**src/rtl/seq_accum_adder.sv**
```systemverilog
// Sequential burst accumulator: sums unsigned operand beats until in_last,
// then holds the registered sum, beat count and sticky overflow until out_ready.
module seq_accum_adder #(
  parameter int WIDTH = 4,
  parameter int EXTRA = 1,
  parameter int CNT_W = 4
) (
  input  logic                     clk,
  input  logic                     rst_n,
  input  logic                     in_valid,
  output logic                     in_ready,
  input  logic [WIDTH-1:0]         in_data,
  input  logic                     in_last,
  input  logic                     sat_en,
  output logic                     out_valid,
  input  logic                     out_ready,
  output logic [WIDTH+EXTRA-1:0]   out_sum,
  output logic [CNT_W-1:0]         out_count,
  output logic                     out_ovf
);

  localparam int ACC_W = WIDTH + EXTRA;

  localparam logic [1:0] ST_IDLE  = 2'd0;
  localparam logic [1:0] ST_ACCUM = 2'd1;
  localparam logic [1:0] ST_HOLD  = 2'd2;

  logic [1:0]       state_r, state_nxt_s;
  logic [ACC_W-1:0] acc_r, acc_nxt_s;
  logic [CNT_W-1:0] count_r, count_nxt_s;
  logic             ovf_r, ovf_nxt_s;
  logic             mode_r, mode_nxt_s;
  logic             accept_s;
  logic             load_out_s;
  logic [ACC_W:0]   sum_s;

  assign in_ready   = (state_r != ST_HOLD);
  assign out_valid  = (state_r == ST_HOLD);
  assign accept_s   = in_valid && in_ready;
  assign load_out_s = accept_s && in_last;
  assign sum_s      = {1'b0, acc_r} + {{(EXTRA + 1){1'b0}}, in_data};

  // Next-state and datapath update for one accepted beat or a HOLD release.
  always_comb begin
    state_nxt_s = state_r;
    acc_nxt_s   = acc_r;
    count_nxt_s = count_r;
    ovf_nxt_s   = ovf_r;
    mode_nxt_s  = mode_r;
    case (state_r)
      ST_IDLE: begin
        if (accept_s) begin
          // First beat seeds the burst; nothing from a previous burst survives.
          mode_nxt_s  = sat_en;
          acc_nxt_s   = {{EXTRA{1'b0}}, in_data};
          count_nxt_s = {{(CNT_W - 1){1'b0}}, 1'b1};
          ovf_nxt_s   = 1'b0;
          state_nxt_s = in_last ? ST_HOLD : ST_ACCUM;
        end else begin
          state_nxt_s = ST_IDLE;
        end
      end
      ST_ACCUM: begin
        if (accept_s) begin
          ovf_nxt_s = ovf_r | sum_s[ACC_W];
          if (sum_s[ACC_W] && mode_r) begin
            acc_nxt_s = {ACC_W{1'b1}};
          end else begin
            acc_nxt_s = sum_s[ACC_W-1:0];
          end
          if (count_r == {CNT_W{1'b1}}) begin
            count_nxt_s = count_r;
          end else begin
            count_nxt_s = count_r + {{(CNT_W - 1){1'b0}}, 1'b1};
          end
          state_nxt_s = in_last ? ST_HOLD : ST_ACCUM;
        end else begin
          state_nxt_s = ST_ACCUM;
        end
      end
      ST_HOLD: begin
        if (out_ready) begin
          state_nxt_s = ST_IDLE;
        end else begin
          state_nxt_s = ST_HOLD;
        end
      end
      default: begin
        state_nxt_s = ST_IDLE;
      end
    endcase
  end

  // Burst state registers.
  always_ff @(posedge clk or negedge rst_n) begin
    if (!rst_n) begin
      state_r <= ST_IDLE;
      acc_r   <= {ACC_W{1'b0}};
      count_r <= {CNT_W{1'b0}};
      ovf_r   <= 1'b0;
      mode_r  <= 1'b0;
    end else begin
      state_r <= state_nxt_s;
      acc_r   <= acc_nxt_s;
      count_r <= count_nxt_s;
      ovf_r   <= ovf_nxt_s;
      mode_r  <= mode_nxt_s;
    end
  end

  // Result registers capture the final totals on the last-beat edge.
  always_ff @(posedge clk or negedge rst_n) begin
    if (!rst_n) begin
      out_sum   <= {ACC_W{1'b0}};
      out_count <= {CNT_W{1'b0}};
      out_ovf   <= 1'b0;
    end else if (load_out_s) begin
      out_sum   <= acc_nxt_s;
      out_count <= count_nxt_s;
      out_ovf   <= ovf_nxt_s;
    end else begin
      out_sum   <= out_sum;
      out_count <= out_count;
      out_ovf   <= out_ovf;
    end
  end

endmodule

```
**config.mk**
```make
export PLATFORM = ihp-sg13g2
export DESIGN_NAME = seq_accum_adder
export DESIGN_NICKNAME = d
export VERILOG_FILES = /design/src/rtl/seq_accum_adder.sv
export SDC_FILE = /design/constraint.sdc
export NUM_CORES = 1
export LEC_CHECK = 0
export BUFFER_PORTS_ARGS = -buffer_cell sg13g2_buf_2
export CAP_MARGIN = 10
export CORE_AREA = 18 18 81 84
export CTS_CLUSTER_SIZE = 5
export DETAILED_ROUTE_END_ITERATION = 10
export DIE_AREA = 0 0 99 102
export GPL_TIMING_DRIVEN = 0
export MAX_ROUTING_LAYER = Metal4
export PLACE_DENSITY_LB_ADDON = 0.15
export SYNTH_ARGS = -nofsm -noshare
export SYNTH_HDL_FRONTEND = slang
export SYNTH_SLANG_ARGS = --single-unit
```
**constraint.sdc**
```tcl
create_clock -name clk -period 3.2 [get_ports clk]
set_clock_uncertainty 0.15 [all_clocks]
set_input_delay 0 -clock clk [delete_from_list [all_inputs] [get_ports clk]]
set_output_delay 0 -clock clk [all_outputs]
set_load 0.005 [all_outputs]
```
**ihp-sg13g2_excerpts/config.mk**
```make
# Some lines of ihp-sg13g2/config.mk
# A value set with ?= is a default, which the design's own settings replace.
export DONT_USE_CELLS += \
sg13g2_lgcp_1 \
sg13g2_sighold \
sg13g2_slgcp_1 \
sg13g2_dfrbp_2
export CORE_MARGIN ?= 17.5
export PLACE_DENSITY ?= 0.65
export MIN_ROUTING_LAYER    ?= Metal2
export MAX_ROUTING_LAYER    ?= Metal5
```
**ihp-sg13g2_excerpts/tech.lef**
```lef
# Some lines of ihp-sg13g2/lef/sg13g2_tech.lef
LAYER Metal1
  TYPE ROUTING ;
  DIRECTION HORIZONTAL ;
  PITCH 0.42 ;
  WIDTH 0.16 ;
END Metal1
LAYER Metal2
  TYPE ROUTING ;
  DIRECTION VERTICAL ;
  PITCH 0.48 ;
  WIDTH 0.20 ;
END Metal2
LAYER Metal3
  TYPE ROUTING ;
  DIRECTION HORIZONTAL ;
  PITCH 0.42 ;
  WIDTH 0.20 ;
END Metal3
LAYER Metal4
  TYPE ROUTING ;
  DIRECTION VERTICAL ;
  PITCH 0.48 ;
  WIDTH 0.20 ;
END Metal4
LAYER Metal5
  TYPE ROUTING ;
  DIRECTION HORIZONTAL ;
  PITCH 0.42 ;
  WIDTH 0.20 ;
END Metal5
# Some lines of ihp-sg13g2/lef/sg13g2_stdcell.lef
SITE CoreSite
  CLASS CORE ;
  SIZE 0.48 BY 3.78 ;
END CoreSite
```
**ihp-sg13g2_excerpts/setRC.tcl**
```tcl
# Some lines of ihp-sg13g2/setRC.tcl
# Resistance in kohm and capacitance in pF, per um of wire. Final timing uses extracted values instead.
set_layer_rc -layer Metal2 -resistance 2.53519E-03 -capacitance 1.69121E-04
set_layer_rc -layer Metal3 -resistance 1.54329E-03 -capacitance 1.82832E-04
set_layer_rc -layer Metal4 -resistance 6.31424E-04 -capacitance 1.66454E-04
set_layer_rc -layer Metal5 -resistance 6.84051E-04 -capacitance 8.57431E-05
set_wire_rc -signal -resistance 2.07259E-03 -capacitance 1.73072E-04
set_wire_rc -clock -resistance 2.48603E-03 -capacitance 1.44812E-04
```
**ihp-sg13g2_excerpts/cells.lib**
```liberty
/* Excerpt of the cell library that the flow read, with its values unchanged. Cells: for some kinds
   of gate, the type with the most total area after synthesis (run 1). It also covers part of the
   worst setup path after layout (run 1). Some of that path's arcs have their delay table, with only
   the index points near the path's slews and loads. Where several tables fit an arc's edges, the
   slowest sets its delay; tables that set no delay on this path are left out. Further tables are
   examples, with their first few index points only. Everything else is left out. */
/* ihp-sg13g2/lib/sg13g2_stdcell_typ_1p20V_25C.lib */
library (sg13g2_stdcell_typ_1p20V_25C) {
  delay_model : table_lookup;
  capacitive_load_unit (1,pf);
  leakage_power_unit : "1pW";
  time_unit : "1ns";
  voltage_unit : "1V";
  nom_temperature : 25;
  nom_voltage : 1.2;
  operating_conditions (sg13g2_stdcell_typ_1p20V_25C) {
    process : 1;
    temperature : 25;
    voltage : 1.2;
  }
  power_lut_template (POWER_7x7ds1) {
    variable_1 : input_transition_time;
    variable_2 : total_output_net_capacitance;
  }
  lu_table_template (TIMING_DELAY_7x7ds1) {
    variable_1 : input_net_transition;
    variable_2 : total_output_net_capacitance;
  }
  power_lut_template (passive_POWER_7x1ds1) {
    variable_1 : input_transition_time;
  }
  cell (sg13g2_a21oi_2) {
    area : 14.5152;
    pin (Y) {
      direction : "output";
      function : "!((A1*A2)+B1)";
      max_capacitance : 0.6;
      timing () {
        related_pin : "B1";
        timing_sense : negative_unate;
        timing_type : combinational;
        when : "(A1 * !A2)";
        cell_fall (TIMING_DELAY_7x7ds1) {
          index_1 ("0.0186, 0.0966, 0.174");
          index_2 ("0.001, 0.0468");
          values ( \
            "0.0200406, 0.0739098", \
            "0.0394624, 0.119988", \
            "0.0497939, 0.154382" \
          );
        }
      }
    }
    pin (A1) {
      direction : "input";
      capacitance : 0.00581304;
      rise_capacitance : 0.00575811;
      fall_capacitance : 0.00586796;
    }
    pin (A2) {
      direction : "input";
      capacitance : 0.00608028;
      rise_capacitance : 0.00617136;
      fall_capacitance : 0.0059892;
    }
    pin (B1) {
      direction : "input";
      capacitance : 0.00564011;
      rise_capacitance : 0.00578165;
      fall_capacitance : 0.00549856;
    }
  }
  cell (sg13g2_a221oi_1) {
    area : 14.5152;
    cell_leakage_power : 157.856;
    pin (Y) {
      direction : "output";
      function : "!((A1*A2)+(B1*B2)+C1)";
      max_capacitance : 0.3;
    }
    pin (A1) {
      direction : "input";
      capacitance : 0.00296655;
      rise_capacitance : 0.00294125;
      fall_capacitance : 0.00299185;
    }
    pin (A2) {
      direction : "input";
      capacitance : 0.00300247;
      rise_capacitance : 0.00305076;
      fall_capacitance : 0.00295419;
    }
    pin (B1) {
      direction : "input";
      capacitance : 0.00292453;
      rise_capacitance : 0.00291621;
      fall_capacitance : 0.00293285;
    }
    pin (B2) {
      direction : "input";
      capacitance : 0.00302059;
      rise_capacitance : 0.00308525;
      fall_capacitance : 0.00295594;
    }
    pin (C1) {
      direction : "input";
      capacitance : 0.0028559;
      rise_capacitance : 0.00293337;
      fall_capacitance : 0.00277843;
    }
  }
  cell (sg13g2_and2_1) {
    area : 9.072;
    pin (X) {
      direction : "output";
      function : "(A*B)";
      max_capacitance : 0.3;
      timing () {
        related_pin : "A";
        timing_sense : positive_unate;
        timing_type : combinational;
        cell_rise (TIMING_DELAY_7x7ds1) {
          index_1 ("0.0966, 0.174");
          index_2 ("0.001, 0.0234");
          values ( \
            "0.0984872, 0.168245", \
            "0.119611, 0.190195" \
          );
        }
      }
    }
    pin (A) {
      direction : "input";
      capacitance : 0.00254256;
      rise_capacitance : 0.00254437;
      fall_capacitance : 0.00254074;
    }
    pin (B) {
      direction : "input";
      capacitance : 0.00253612;
      rise_capacitance : 0.0025895;
      fall_capacitance : 0.00248274;
    }
  }
  cell (sg13g2_buf_1) {
    area : 7.2576;
    pin (X) {
      direction : "output";
      function : "A";
      max_capacitance : 0.3;
      timing () {
        related_pin : "A";
        timing_sense : positive_unate;
        timing_type : combinational;
        cell_rise (TIMING_DELAY_7x7ds1) {
          index_1 ("0.0186, 0.0966");
          index_2 ("0.0234, 0.039");
          values ( \
            "0.115315, 0.158891", \
            "0.149228, 0.192875" \
          );
        }
      }
    }
    pin (A) {
      direction : "input";
      capacitance : 0.00226339;
      rise_capacitance : 0.00229273;
      fall_capacitance : 0.00223405;
    }
  }
  cell (sg13g2_dfrbpq_1) {
    area : 48.9888;
    cell_leakage_power : 510.516;
    pin (Q) {
      direction : "output";
      function : "IQ";
      max_capacitance : 0.3;
      timing () {
        related_pin : "CLK";
        timing_sense : non_unate;
        timing_type : rising_edge;
        cell_rise (TIMING_DELAY_7x7ds1) {
          index_1 ("0.0186, 0.0966");
          index_2 ("0.001, 0.0234");
          values ( \
            "0.156312, 0.221556", \
            "0.193883, 0.259702" \
          );
        }
      }
    }
    pin (CLK) {
      direction : "input";
      capacitance : 0.00276968;
      rise_capacitance : 0.00296935;
      fall_capacitance : 0.00253673;
      internal_power () {
        rise_power (passive_POWER_7x1ds1) {
          index_1 ("0.0186, 0.0966, 0.174");
          values ( \
            "0.0110468, 0.0106605, 0.0106869" \
          );
        }
      }
    }
    pin (D) {
      direction : "input";
      capacitance : 0.00141962;
      rise_capacitance : 0.00140953;
      fall_capacitance : 0.00142972;
    }
    pin (RESET_B) {
      direction : "input";
      capacitance : 0.00508666;
      rise_capacitance : 0.00509659;
      fall_capacitance : 0.00507838;
    }
    ff (IQ,IQN) {
      clear : "RESET_B'";
      clocked_on : "CLK";
      next_state : "D";
    }
  }
  cell (sg13g2_mux2_1) {
    area : 18.144;
    cell_leakage_power : 246.339;
    pin (X) {
      direction : "output";
      function : "(!S*A0)+(S*A1)";
      max_capacitance : 0.3;
      internal_power () {
        related_pin : "S";
        rise_power (POWER_7x7ds1) {
          index_1 ("0.0186, 0.0966, 0.174");
          index_2 ("0.001, 0.0234");
          values ( \
            "0.00907677, 0.00945737", \
            "0.00898543, 0.00934673", \
            "0.00895423, 0.00924473" \
          );
        }
      }
    }
    pin (A0) {
      direction : "input";
      capacitance : 0.00278055;
      rise_capacitance : 0.00282301;
      fall_capacitance : 0.00273808;
    }
    pin (A1) {
      direction : "input";
      capacitance : 0.00288461;
      rise_capacitance : 0.0029269;
      fall_capacitance : 0.00284232;
    }
    pin (S) {
      direction : "input";
      capacitance : 0.00505031;
      rise_capacitance : 0.00509659;
      fall_capacitance : 0.00500403;
    }
  }
  cell (sg13g2_nand2_1) {
    area : 7.2576;
    cell_leakage_power : 81.2456;
    pin (Y) {
      direction : "output";
      function : "!(A*B)";
      max_capacitance : 0.3;
    }
    pin (A) {
      direction : "input";
      capacitance : 0.00288593;
      rise_capacitance : 0.00292764;
      fall_capacitance : 0.00284422;
    }
    pin (B) {
      direction : "input";
      capacitance : 0.00297812;
      rise_capacitance : 0.00309603;
      fall_capacitance : 0.0028602;
    }
  }
  cell (sg13g2_o21ai_1) {
    area : 9.072;
    cell_leakage_power : 126.64;
    pin (Y) {
      direction : "output";
      function : "!((A1+A2)*B1)";
      max_capacitance : 0.3;
    }
    pin (A1) {
      direction : "input";
      capacitance : 0.00337155;
      rise_capacitance : 0.00346418;
      fall_capacitance : 0.00327892;
    }
    pin (A2) {
      direction : "input";
      capacitance : 0.0033406;
      rise_capacitance : 0.00352754;
      fall_capacitance : 0.00315366;
    }
    pin (B1) {
      direction : "input";
      capacitance : 0.00320963;
      rise_capacitance : 0.00329962;
      fall_capacitance : 0.00311964;
    }
  }
}
```
Word level (Yosys, flattened, before mapping)

Index checks and enable logic that the tools add are counted.

Logic and storage cells: 36
Register bits: 23
Input bits: 10
Output and inout bits: 12

Equality and inequality tests: 4
Reduce and logical (&&, ||, !) cells: 5
Add/sub/neg operators: 2
Multiplexer cells: 16
Bitwise operators: 1

Operator list:

| operator                                                               | count |
|---|---|
| 5-bit 2-to-1 mux                                                       | 3 |
| 4-bit 2-to-1 mux                                                       | 3 |
| 5-bit case mux with 2 select lines                                     | 1 |
| 2-bit 2-to-1 mux                                                       | 4 |
| 4-bit case mux with 2 select lines                                     | 1 |
| 5-bit by 4-bit adder with 6-bit output                                 | 1 |
| 2-bit case mux with 3 select lines                                     | 1 |
| 4-bit by 1-bit adder with 4-bit output (second input constant)         | 1 |
| 4-bit equality test (second input constant)                            | 1 |
| 1-bit logical AND                                                      | 3 |
| 2-bit by 1-bit equality test with 1-bit output (second input constant) | 1 |
| 2-bit equality test (second input constant)                            | 1 |
| 2-bit logical NOT                                                      | 1 |
| 1-bit 2-to-1 mux                                                       | 2 |
| 2-bit != test (second input constant)                                  | 1 |
| 1-bit case mux with 2 select lines                                     | 1 |
| 2-bit AND reduction                                                    | 1 |
| 1-bit OR                                                               | 1 |

Logic depth before layout (Yosys ltp)

Gate-level depths: netlist (run 1).

Depth in word-level cells: 5
Gate-level depth with buffers: 7
Gate-level depth less buffers: 6

Least setup slack after synthesis (run 1)

No wires, ideal clock.

Path type: register to register
Start point: reg acc_r[0]
End point: reg out_sum[2]
Setup slack: 1884 ps
Data arrival time: 1034 ps
Data required time: 2919 ps
Buffers on the path: 0
Period minus slack after synthesis: 1316 ps
Library setup time: 131 ps
Stages on the path, launching flop included: 6
Cell sequence: dfrbpq_1 > nand3_1 > a21o_1 > a221oi_1 > a221oi_1 > o21ai_1

Word-level cells in the longest chain between the ends: 5

Ends and longest elaborated chain:

| what                                       | RTL line | text |
|---|---|---|
| from (decl)                                | 29       | `logic [ACC_W-1:0] acc_r, acc_nxt_s;` |
| from (signal assigned)                     | 98       | `acc_r <= {ACC_W{1'b0}};` |
| from (signal assigned)                     | 104      | `acc_r <= acc_nxt_s;` |
| 5-bit by 4-bit adder with 6-bit output (*) | 41       | `assign sum_s = {1'b0, acc_r} + {{(EXTRA + 1){1'b0}}, in_data};` |
| 1-bit logical AND                          | 66       | `if (sum_s[ACC_W] && mode_r) begin` |
| 5-bit 2-to-1 mux (*)                       | 66       |  |
| 5-bit 2-to-1 mux (*)                       | 64       | `if (accept_s) begin` |
| 5-bit case mux with 2 select lines (*)     | 50       | `case (state_r)` |
| to (signal assigned)                       | 114      | `out_sum <= {ACC_W{1'b0}};` |
| to (signal assigned)                       | 118      | `out_sum <= acc_nxt_s;` |
| to (signal assigned)                       | 122      | `out_sum <= out_sum;` |
| to (decl)                                  | 17       | `output logic [WIDTH+EXTRA-1:0] out_sum,` |

Mark *: on every way between the ends. The rest lies on a longest branch, timed or not.
A chain may end at the register's enable or synchronous reset.

Worst setup path after layout (run 1)

Start point: reg acc_r[2]
End point: reg out_sum[2]

Word-level cells in the longest chain between the ends: 5
Elaborated cells on any way between the ends: 6
Classes of those cells: add/sub: 1; mux: 4; reduce/logical: 1

Ends and longest elaborated chain:

| what                                   | RTL line |
|---|---|
| 5-bit by 4-bit adder with 6-bit output | 41 |
| 1-bit logical AND                      | 66 |
| 5-bit 2-to-1 mux                       | 66 |
| 5-bit 2-to-1 mux                       | 64 |
| 5-bit case mux with 2 select lines (*) | 50 |

Marks and branches as above.

Use of the excerpt's cells after synthesis (run 1)

Cells by type:

| cell                          | count | total area (um^2) |
|---|---|---|
| dfrbpq_1                      | 23    | 1126.7 |
| mux2_1                        | 8     | 145.2 |
| o21ai_1                       | 14    | 127.0 |
| nand2_1                       | 13    | 94.3 |
| a221oi_1                      | 6     | 87.1 |
| and2_1                        | 7     | 63.5 |
| buf_1                         | 5     | 36.3 |
| a21oi_2                       | 1     | 14.5 |
| types not in the excerpt (14) | 70    | 611.3 |
| all cells                     | 147   | 2305.9 |

Cell delays on the worst setup path of the routed design (run 1)

Loads are pin plus wire capacitance. Wire resistance can move a delay away from a plain table lookup.

Path type: register to register
Launch clock arrival: 0.2012 ns

Arcs:

| cell     | timing arc | edges      | input wire delay (ns) | input slew (ns) | load capacitance (pF) | cell delay (ns) |
|---|---|---|---|---|---|---|
| dfrbpq_1 | CLK->Q     | rise->rise | 0.0000                | 0.0679          | 0.0054                | 0.1930 |
| buf_4    | A->X       | rise->rise | 0.0001                | 0.0330          | 0.0084                | 0.0846 |
| buf_1    | A->X       | rise->rise | 0.0000                | 0.0265          | 0.0332                | 0.1457 |
| and2_1   | A->X       | rise->rise | 0.0004                | 0.1406          | 0.0136                | 0.1499 |
| a21oi_2  | B1->Y      | rise->fall | 0.0001                | 0.0682          | 0.0078                | 0.0429 |
| a221oi_1 | A2->Y      | fall->rise | 0.0001                | 0.0618          | 0.0341                | 0.4298 |
| a221oi_1 | A1->Y      | rise->fall | 0.0002                | 0.4742          | 0.0077                | 0.2210 |
| o21ai_1  | A1->Y      | fall->rise | 0.0001                | 0.1693          | 0.0034                | 0.1313 |

Data arrival time: 1.6004 ns
Data required time: 3.1226 ns
Setup slack: 1.5223 ns

==> summary.txt, run 1 <==
Status
  – Run status: completed

Drt
  – Vias after detailed routing: 1226
  – Total length of routed wires: 4610 um
  – Detailed Route Iter0 Violations: between 80 and 90
  – Vias per inst: around 6.4
  – Post-route ant nets: 0
  – Routed len/inst: 24.0 um
  – DRC: 0
  – Pre-antenna DRT Iters: 4

Synthesis
  – Synthesized area: between 2000 and 2500 sq um
  – Top FF cell, synth: dfrbpq_1
  – Top post-synthesis cells by area: dfrbpq_1 49%, mux2_1 6.3%, o21ai_1 5.5%, nand2_1 4.1%, a221oi_1 3.8%
  – Mapped Cells: 147
  – Post-synth top area share: 48.9%
  – Commonest cells in the netlist: 23 x dfrbpq_1, 14 x o21ai_1, 13 x inv_1, 13 x nand2_1, 11 x nor2_1
  – Syn. warnings: 1
  – Synth Net Count: between 150 and 200
  – Most common cell in the netlist: dfrbpq_1
  – Post-synth cell types: 22
  – Leading area contributor after synthesis: dfrbpq_1
  – Mapped Avg Cell Area: 15.7 sq um
  – Post-synthesis sequential area ratio: 48.9%
  – Yosys reg bits: 23

Place
  – Routability cong.: 0.656
  – Port Buffers: 21
  – Hpwl dp: 3380 um
  – Dpl ws: 1510 ps

Global routing
  – Total track usage: roughly a tenth
  – Vias in the first global route: between 1k and 1.5k
  – First-pass GRT wire length: ~7600 um
  – GR Overflow Total: 0
  – Initial antenna violation count: 0
  – Pin count of the biggest net entering global routing: 9

Die
  – Area of the die: ~10000 sq um
  – N_taps: 0
  – CORE AREA: 4010 sq um
  – Initial Util: a little under three fifths
  – Row cnt: 17
  – Die X: between 90 and 100 um
  – Io pins: 22
  – Vert. Die Dim: 102 um

Finish
  – Share of layout cells above drive strength 1: 15.1%
  – # diodes: 0
  – Final Core Density: between 60% and 70%
  – Synth-to-Final Area Change: 19.7%
  – Final net count: 203

Run
  – # Max-Cap Violations: 0

CTS
  – Clk slew on worst S/H paths: 70 ps
  – H-tree levels: 2
  – Insertion delay to the later sink of the worst-skew pair: 210 ps
  – Clk root buf: buf_2
  – CTS sink cnt: 23
  – Longest Clk Path Bufs: 2
  – CTS tree: built
  – Post-CTS Repair Setup Buffers: 0
  – CTS Buf Count: 5

Setup path
  – Startpoint types: register
  – CP Max Fanout: 8
  – Critical path's largest stage delay: 430 ps
  – Critical path data required time: about 3100 ps
  – Crit-path most repeated cell: a221oi_1
  – Worst EP arrival: between 1500 and 2000 ps
  – Kind of critical path: reg -> reg
  – Critical Path Sink Type: register
  – CP Cell Sequence: buf_4, buf_1, and2_1, a21oi_2, a221oi_1, a221oi_1, o21ai_1
  – Slowest-stage cell, CP: a221oi_1

Pwr
  – VDD IR max: 3040 uV
  – Leak: a little over 0.09 uW
  – Design Power: 875 uW
  – Pwr/cell area: 317 nW/um^2

Timing
  – Final Hold Slack: roughly 12 ps
  – Final worst setup slack: 1520 ps
  – Crit share post-route: between 50 and 60%
  – Worst Tran Pin Value: roughly 470 ps
  – Final Max Slew Viols: 0
  – Endpoints failing hold: 0
  – Slew HR: 81.1%
  – Setup Total Neg Slack: 0 ps
  – RSZ-0062 raised after global routing: no
  – Setup Viol. Count Final: 0
  – Minimum clock period: 1680 ps
  – Max-fanout violation count: 0
  – Fmax: 0.596 GHz

Worst hold path
  – Hold WC Path Type: in -> reg
-- worst paths after layout --
check | startpoint | cells after the start | slack, ps | to
setup / recovery | acc_r[2] | 7 | 1520 | out_sum[2]
hold / removal | in_data[1] | 5 | 10 | acc_r[1]
setup reg to reg | acc_r[2] | 7 | 1520 | out_sum[2]
hold reg to reg | state_r[1] | 1 | 140 | state_r[0]
max in group asynchronous | rst_n | 4 | 2250 | out_sum[4]
min in group asynchronous | rst_n | 3 | 320 | out_sum[2]
-- metal layers --
| metal | vias to the layer above | GRT usage (%) | wire length (um) |
|---|---|---|---|
| Metal2 | 560 | 18.2 | 2350 |
| Metal5 | - | - | 0 |
| Metal1 | 622 | - | - |
| Metal3 | 44 | 10.4 | 1980 |
| Metal4 | 0 | 0 | 273 |
-- timing repair --
action | CTS | global route
endpoints found under the hold margin | 8 | 0
endpoints found under the setup margin | 0 | 0
hold buffers | 9 | 0
resized for setup | 0 | 0
-- report_power, final --
part / total, uW / switching, uW / internal, uW
clock: 92.1 / 59.8 / 32.2
sequential: 551 / 39.4 / 512
combinational: 231 / 121 / 111
total: 875 / 220 / 655
-- worst max-delay path, delay by kind of cell, from the launching register on --
kind / cells / cell delay, ps
buffers and inverters: 2 / 230
flip-flops: 1 / 190
AO/OA/AOI/OAI: 4 / 820
AND/OR/NAND/NOR: 1 / 150
-- layout make-up --
type,instances,area [sq um]
Fill cell,206,1250
Sequential cell,23,1130
Multi-Input combinational cell,105,1060
Timing Repair Buffer,39,403
Inverter,13,70.8
Buffer,6,50.8
Clock buffer,5,45.4
Clock inverter,1,5.44
-- layout by cell type, fill, tap and decap left out, drive strengths merged, types with 7 or more instances in the layout --
master	netlist	layout
nor3	7	7
dfrbpq	23	23
buf	6	41
nor2	11	11
and2	7	7
o21ai	14	14
inv	13	14
nand2	13	13
nand2b	7	7
a21oi	9	9
dlygate4sd3	0	9
mux2	9	9
-- flip-flops by register name, indices dropped and copies added (netlist names) --
name       cells
out_sum        5
mode_r         1
ovf_r          1
out_count      4
count_r        4
out_ovf        1
acc_r          5
state_r        2
-- metrics by stage --
stage,instances,instance area [sq um]
CTS,192,2760
detailed placement,177,2560
global placement,168,2500
global route,192,2760
finish,192,2760
floorplan,147,2310
-- cells by family (layout without fill, tap and decap cells) --
kind of cell,after synthesis,in the layout,share of synthesized area [%]
compound gates,37,37,17.1
buf+inv,19,64,5.27
flops,23,23,48.9
mux,9,9,7.16
simple gates,59,59,21.6
Power figures use the tool's default switching activity.
==> run 2, diff against run 1 <==
Settings changed: CORE_AREA 18 18 81 84 to default, CORE_UTILIZATION from default to 56, DIE_AREA 0 0 99 102 to default.
Clock period 3.2 ns to 1.8 ns, I/O delays scaled along.
==> summary.txt, run 2 (synthesis results as in run 1) <==
Status
  – Run status: completed (unchanged)

Drt
  – Post-route ant nets: 0 (unchanged)
  – Routed len/inst: 23.9 um (was 24.0 um)
  – Vias after detailed routing: 1243 (was 1226)
  – Vias per inst: 6.44 (was 6.39)
  – Total length of routed wires: 4610 um (about the same)
  – Pre-antenna DRT Iters: 4 (unchanged)
  – Detailed Route Iter0 Violations: 134 (was 89)
  – DRC: 0 (unchanged)

Global routing
  – Vias in the first global route: 1190 (was 1261)
  – GR Overflow Total: 0 (unchanged)
  – Total track usage: 9.99% (was 9.59%)
  – GR Util Metal2: 18.6% (was 18.2%)
  – First-pass GRT wire length: 7520 um (was 7640 um)
  – Metal3 usage in global routing: 11.0% (was 10.4%)
  – Pin count of the biggest net entering global routing: 9 (unchanged)
  – GR Util Metal4: 0% (unchanged)
  – Busiest grt layer: Metal2 (unchanged)
  – Initial antenna violation count: 0 (unchanged)

Setup path
  – Kind of critical path: in -> reg (was reg -> reg)
  – CP Cell Sequence: dlygate4sd3_1, buf_2, nor2b_1, buf_1, buf_1, nand2_1, o21ai_1, dlygate4sd3_1 (was buf_4, buf_1, and2_1, a21oi_2, a221oi_1, a221oi_1, o21ai_1)
  – Worst EP arrival: 1480 ps (was 1600 ps)
  – CP Buf/Inv Count: 5 (was 2)
  – Startpoint types: input port (was register)
  – Critical Path Sink Type: register (unchanged)
  – CP delay by family, top: buffers and inverters (was compound AO/OA/AOI/OAI gates)
  – Critical path data required time: 1740 ps (was 3120 ps)
  – Critical path's largest stage delay: 380 ps (was 430 ps)
  – CP Max Fanout: 8 (unchanged)
  – Slowest-stage cell, CP: dlygate4sd3_1 (was a221oi_1)

Place
  – Port Buffers: 21 (unchanged)
  – Routability cong.: 0.641 (was 0.656)
  – Hpwl dp: 3430 um (was 3380 um)

Timing
  – Endpoints failing hold: 0 (unchanged)
  – Max-fanout violation count: 0 (unchanged)
  – Setup Viol. Count Final: 0 (unchanged)
  – Fmax: 0.651 GHz
  – Final Max Slew Viols: 0 (unchanged)
  – Crit share post-route: 85.3%
  – RSZ-0062 raised after global routing: no (unchanged)
  – Final Hold Slack: 23.7 ps (was 12.3 ps)
  – Minimum clock period: 1540 ps
  – Slew HR: 86.2% (was 81.1%)
  – Worst Tran Pin Value: 346 ps (was 474 ps)
  – Setup Total Neg Slack: 0 ps (unchanged)

Pwr
  – Clk pwr share: 10.8% (was 10.5%)
  – Switching power: 398 uW (was 220 uW)
  – Power Internal: 1170 uW (was 655 uW)
  – VDD IR max: 6680 uV (was 3040 uV)
  – Combinational power share: 27.0% (was 26.4%)
  – Reg power frac: 62.3% (was 63.0%)
  – Sw Share: 25.4% (was 25.1%)
  – Pwr/cell area: 566 nW/um^2 (was 317 nW/um^2)
  – Leak: 0.0834 uW (was 0.0927 uW)

CTS
  – CTS tree: built (unchanged)
  – CTS sink cnt: 23 (unchanged)
  – Clk root buf: buf_2 (unchanged)
  – CTS Buf Count: 5 (unchanged)
  – Longest Clk Path Bufs: 2 (unchanged)
  – H-tree levels: 2 (unchanged)
  – Post_cts resized: 0 (unchanged)
  – Insertion delay to the later sink of the worst-skew pair: 210 ps (about the same)
  – Clk slew on worst S/H paths: 80 ps (was 70 ps)

Die
  – N_taps: 0 (unchanged)
  – Initial Util: 59.7% (was 57.5%)
  – Area of the die: 9830 sq um (was 10100 sq um)
  – Die X: 99.2 um (was 99 um)
  – CORE AREA: 3860 sq um (was 4010 sq um)
  – Row cnt: 16 (was 17)
  – Vert. Die Dim: 99.2 um (was 102 um)
  – Io pins: 22 (unchanged)

Finish
  – Most frequent cells in the layout: 27 x buf_2, 23 x dfrbpq_1, 14 x inv_1, 14 x buf_1, 14 x o21ai_1 (was 26 x buf_2, 23 x dfrbpq_1, 14 x inv_1, 14 x buf_1, 14 x o21ai_1)
  – Synth-to-Final Area Change: 20.1% (was 19.7%)
  – # diodes: 0 (unchanged)
  – Final net count: 204 (was 203)
  – Most common cell after layout, fill and taps aside: buf_2 (unchanged)
  – Fill cells: 189 (was 206)
  – Final Core Density: 71.7% (was 68.8%)
  – Biggest regs: acc_r (5), out_sum (5) (unchanged)
  – Share of layout cells above drive strength 1: 15.5% (was 15.1%)

Worst hold path
  – Hold WC Path Type: in -> reg (unchanged)

Run
  – # Max-Cap Violations: 0 (unchanged)
==> run 2: worst paths after layout <==
check	start	endpoint	slack (ps)	cells past startpoint
hold / removal	in_data[1]	acc_r[1]	20	5
setup / recovery	in_valid	state_r[1]	260	8
hold reg to reg	state_r[1]	state_r[0]	140	1
min in group asynchronous	rst_n	out_count[1]	320	3
max in group asynchronous	rst_n	count_r[3]	870	4
setup reg to reg	state_r[1]	out_count[2]	320	7
==> run 2: cell type report <==
| type | instances | area, sq um | share of cell area, % |
|---|---|---|---|
| inverters | 13 | 70.8 | 2.56 |
| clock buffers | 5 | 45.4 | 1.64 |
| plain buffers | 6 | 50.8 | 1.83 |
| repair buffers | 40 | 412 | 14.9 |
| flip-flops and latches | 23 | 1130 | 40.7 |
| clock inverters | 1 | 5.44 | 0.197 |
| multi-input cells | 105 | 1060 | 38.2 |
==> run 2: repair_timing <==
action | in CTS | in global routing
endpoints found under the setup margin | 0 | 4
hold endpoints to repair | 9 | 0
setup buffers | 0 | 1
hold buffers | 9 | 0
==> run 2: power groups by stage <==
| stage | registers (uW) | clock network, uW | logic (uW) |
|---|---|---|---|
| 2_1_floorplan | 980 | 0 | 251 |
| 3_3_place_gp | 986 | 0 | 373 |
| 3_5_place_dp | 992 | 0 | 400 |
| 4_1_cts | 978 | 171 | 419 |
| 5_1_grt | 991 | 191 | 472 |
| 6_report | 976 | 169 | 422 |
==> run 2: per-layer routing <==
| metal | up-vias | wire [um] |
|---|---|---|
| Metal1 | 625 | - |
| Metal2 | 556 | 2240 |
| Metal3 | 62 | 2040 |
| Metal4 | 0 | 332 |
| Metal5 | - | 0 |
==> run 2: worst min-delay path: cells and delay by family <==
family / cells / cell delay (ps)
simple gates: 1 / 80
compound gates: 2 / 130
buf+inv: 2 / 120
==> run 2: per-stage QoR <==
stage	cell area [sq um]	setup slack, ps	total power (uW)	std cells
2_1_floorplan	2310	484	1230	147
3_3_place_gp	2500	214	1360	168
3_5_place_dp	2560	107	1390	177
4_1_cts	2760	67.7	1570	192
5_1_grt	2770	178	1650	193
6_report	2770	265	1570	193
==> run 3, diff against run 2 <==
Settings changed: CORE_UTILIZATION 56 to 53, TNS_END_PERCENT from default to 20.
==> summary.txt, run 3 (synthesis results as in run 1) <==
CTS
  – Insertion delay to the later sink of the worst-skew pair: 200 ps (was 210 ps)
  – H-tree levels: 2 (unchanged)
  – Clk slew on worst S/H paths: 70 ps (was 80 ps)
  – Post_cts resized: 0 (unchanged)
  – CTS tree: built (unchanged)
  – CTS Buf Count: 5 (unchanged)
  – Longest Clk Path Bufs: 2 (unchanged)
  – Clk root buf: buf_2 (unchanged)
  – CTS sink cnt: 23 (unchanged)

Timing
  – Worst Tran Pin Value: 308 ps (was 346 ps)
  – Final Hold Slack: 17.1 ps (was 23.7 ps)
  – Minimum clock period: 1570 ps (was 1540 ps)
  – Setup Total Neg Slack: 0 ps (unchanged)
  – Endpoints failing hold: 0 (unchanged)
  – RSZ-0062 raised after global routing: no (unchanged)
  – Max-fanout violation count: 0 (unchanged)
  – Crit share post-route: 87.4% (was 85.3%)
  – Final Max Slew Viols: 0 (unchanged)
  – Setup Viol. Count Final: 0 (unchanged)
  – Fmax: 0.636 GHz (was 0.651 GHz)
  – Slew HR: 87.7% (was 86.2%)

Worst hold path
  – Hold WC Path Type: in -> reg (unchanged)

Finish
  – Share of layout cells above drive strength 1: 15.5% (about the same)
  – Synth-to-Final Area Change: 20.4% (was 20.1%)
  – # diodes: 0 (unchanged)
  – Biggest regs: acc_r (5), out_sum (5) (unchanged)
  – Most frequent cells in the layout: 27 x buf_2, 23 x dfrbpq_1, 15 x buf_1 (was 27 x buf_2, 23 x dfrbpq_1, 14 x inv_1, 14 x buf_1, 14 x o21ai_1)
  – Most common cell after layout, fill and taps aside: buf_2 (unchanged)
  – Final net count: 205 (was 204)

Global routing
  – Initial antenna violation count: 0 (unchanged)
  – Vias in the first global route: 1234 (was 1190)
  – GR Overflow Total: 0 (unchanged)
  – Pin count of the biggest net entering global routing: 9 (unchanged)
  – Metal3 usage in global routing: 9.68% (was 11.0%)
  – Busiest grt layer: Metal2 (unchanged)
  – First-pass GRT wire length: 7750 um (was 7520 um)
  – GR Util Metal2: 18.4% (was 18.6%)
  – GR Util Metal4: 0.142% (was 0%)
  – Total track usage: 9.43% (was 9.99%)

Pwr
  – Pwr/cell area: 566 nW/um^2 (about the same)
  – Switching power: 398 uW (about the same)
  – Sw Share: 25.3% (was 25.4%)
  – Reg power frac: 62.6% (was 62.3%)
  – VDD IR max: 4720 uV (was 6680 uV)
  – Clk pwr share: 10.3% (was 10.8%)
  – Power Internal: 1170 uW (about the same)
  – Leak: 0.105 uW (was 0.0834 uW)
  – Combinational power share: 27.0% (about the same)

Setup path
  – CP Max Fanout: 8 (unchanged)
  – Kind of critical path: in -> reg (unchanged)
  – Critical Path Sink Type: register (unchanged)
  – Worst EP arrival: 1510 ps (was 1480 ps)
  – Critical path data required time: 1730 ps (was 1740 ps)
  – Startpoint types: input port (unchanged)

Drt
  – Detailed Route Iter0 Violations: 139 (was 134)
  – Post-route ant nets: 0 (unchanged)
  – Routed len/inst: 24.0 um (was 23.9 um)
  – DRC: 0 (unchanged)
  – Total length of routed wires: 4650 um (was 4610 um)
  – Vias after detailed routing: 1250 (was 1243)
  – Vias per inst: 6.44 (about the same)
  – Routed wl Metal4: 304 um (was 332 um)
  – Pre-antenna DRT Iters: 4 (unchanged)
  – Detail Route Metal3 WL: 1890 um (was 2040 um)
  – WL Metal2: 2450 um (was 2240 um)

Place
  – Routability cong.: 0.590 (was 0.641)
  – Hpwl dp: 3550 um (was 3430 um)
  – Port Buffers: 21 (unchanged)

Die
  – N_taps: 0 (unchanged)
  – CORE AREA: 4190 sq um (was 3860 sq um)
  – Die X: 101 um (was 99.2 um)
  – Row cnt: 17 (was 16)
  – Vert. Die Dim: 101 um (was 99.2 um)
  – Io pins: 22 (unchanged)
  – Area of the die: 10200 sq um (was 9830 sq um)
  – Initial Util: 55.0% (was 59.7%)

Run
  – # Max-Cap Violations: 0 (unchanged)

Status
  – Run status: completed (unchanged)
## run 3: final cells by class
type | count | area, sq um
fillers | 207 | 1420
flip-flops and latches | 23 | 1130
multi-input cells | 105 | 1060
repair buffers | 41 | 419
inverters | 13 | 70.8
plain buffers | 6 | 50.8
clock buffers | 5 | 45.4
clock inverters | 1 | 5.44
## run 3: power groups by stage
stage / clock (uW) / sequential, uW / combinational, uW
finish: 162 / 984 / 424
global route: 183 / 1000 / 478
CTS: 166 / 985 / 417
detailed placement: 0 / 997 / 401
global placement: 0 / 987 / 375
floorplan: 0 / 980 / 251
## run 3: path summary, 6_finish.rpt
check	from	end	slack (ps)	cells past startpoint
max in group asynchronous	rst_n	state_r[0]	860	4
setup / recovery	in_valid	state_r[1]	230	8
hold reg to reg	out_sum[1]	out_sum[1]	140	2
min in group asynchronous	rst_n	ovf_r	340	3
hold / removal	in_data[1]	acc_r[1]	20	5
setup reg to reg	state_r[1]	state_r[1]	300	6
## run 3: metrics by stage
stage | setup slack (ps) | std cells | cell area, sq um | util, % | power, uW
floorplan | 484 | 147 | 2310 | - | 1230
detailed placement | 147 | 177 | 2560 | 61.1 | 1400
global placement | 239 | 168 | 2500 | 59.5 | 1360
finish | 227 | 194 | 2780 | 66.2 | 1570
CTS | 120 | 192 | 2760 | 65.8 | 1570
global route | 169 | 194 | 2780 | 66.2 | 1660
## run 3: repair_timing
item,4_1_cts,5_1_grt
hold endpoints to repair,10,0
setup buffers,0,2
endpoints found under the setup margin,0,1
hold buffers,9,0
## run 3: critical path, stage by stage
cell	delay, ps
dlygate4sd3_1	350
buf_2	100
nor2b_1	190
buf_1	150
buf_1	200
nand2_1	90
o21ai_1	40
dlygate4sd3_1	390
## run 3: metal layers
metal   vias to the layer above  part of all wire (%)
Metal1                      624                     -
Metal2                      566                    53
Metal3                       60                    41
Metal4                        0                   6.5
Metal5                        -                     0
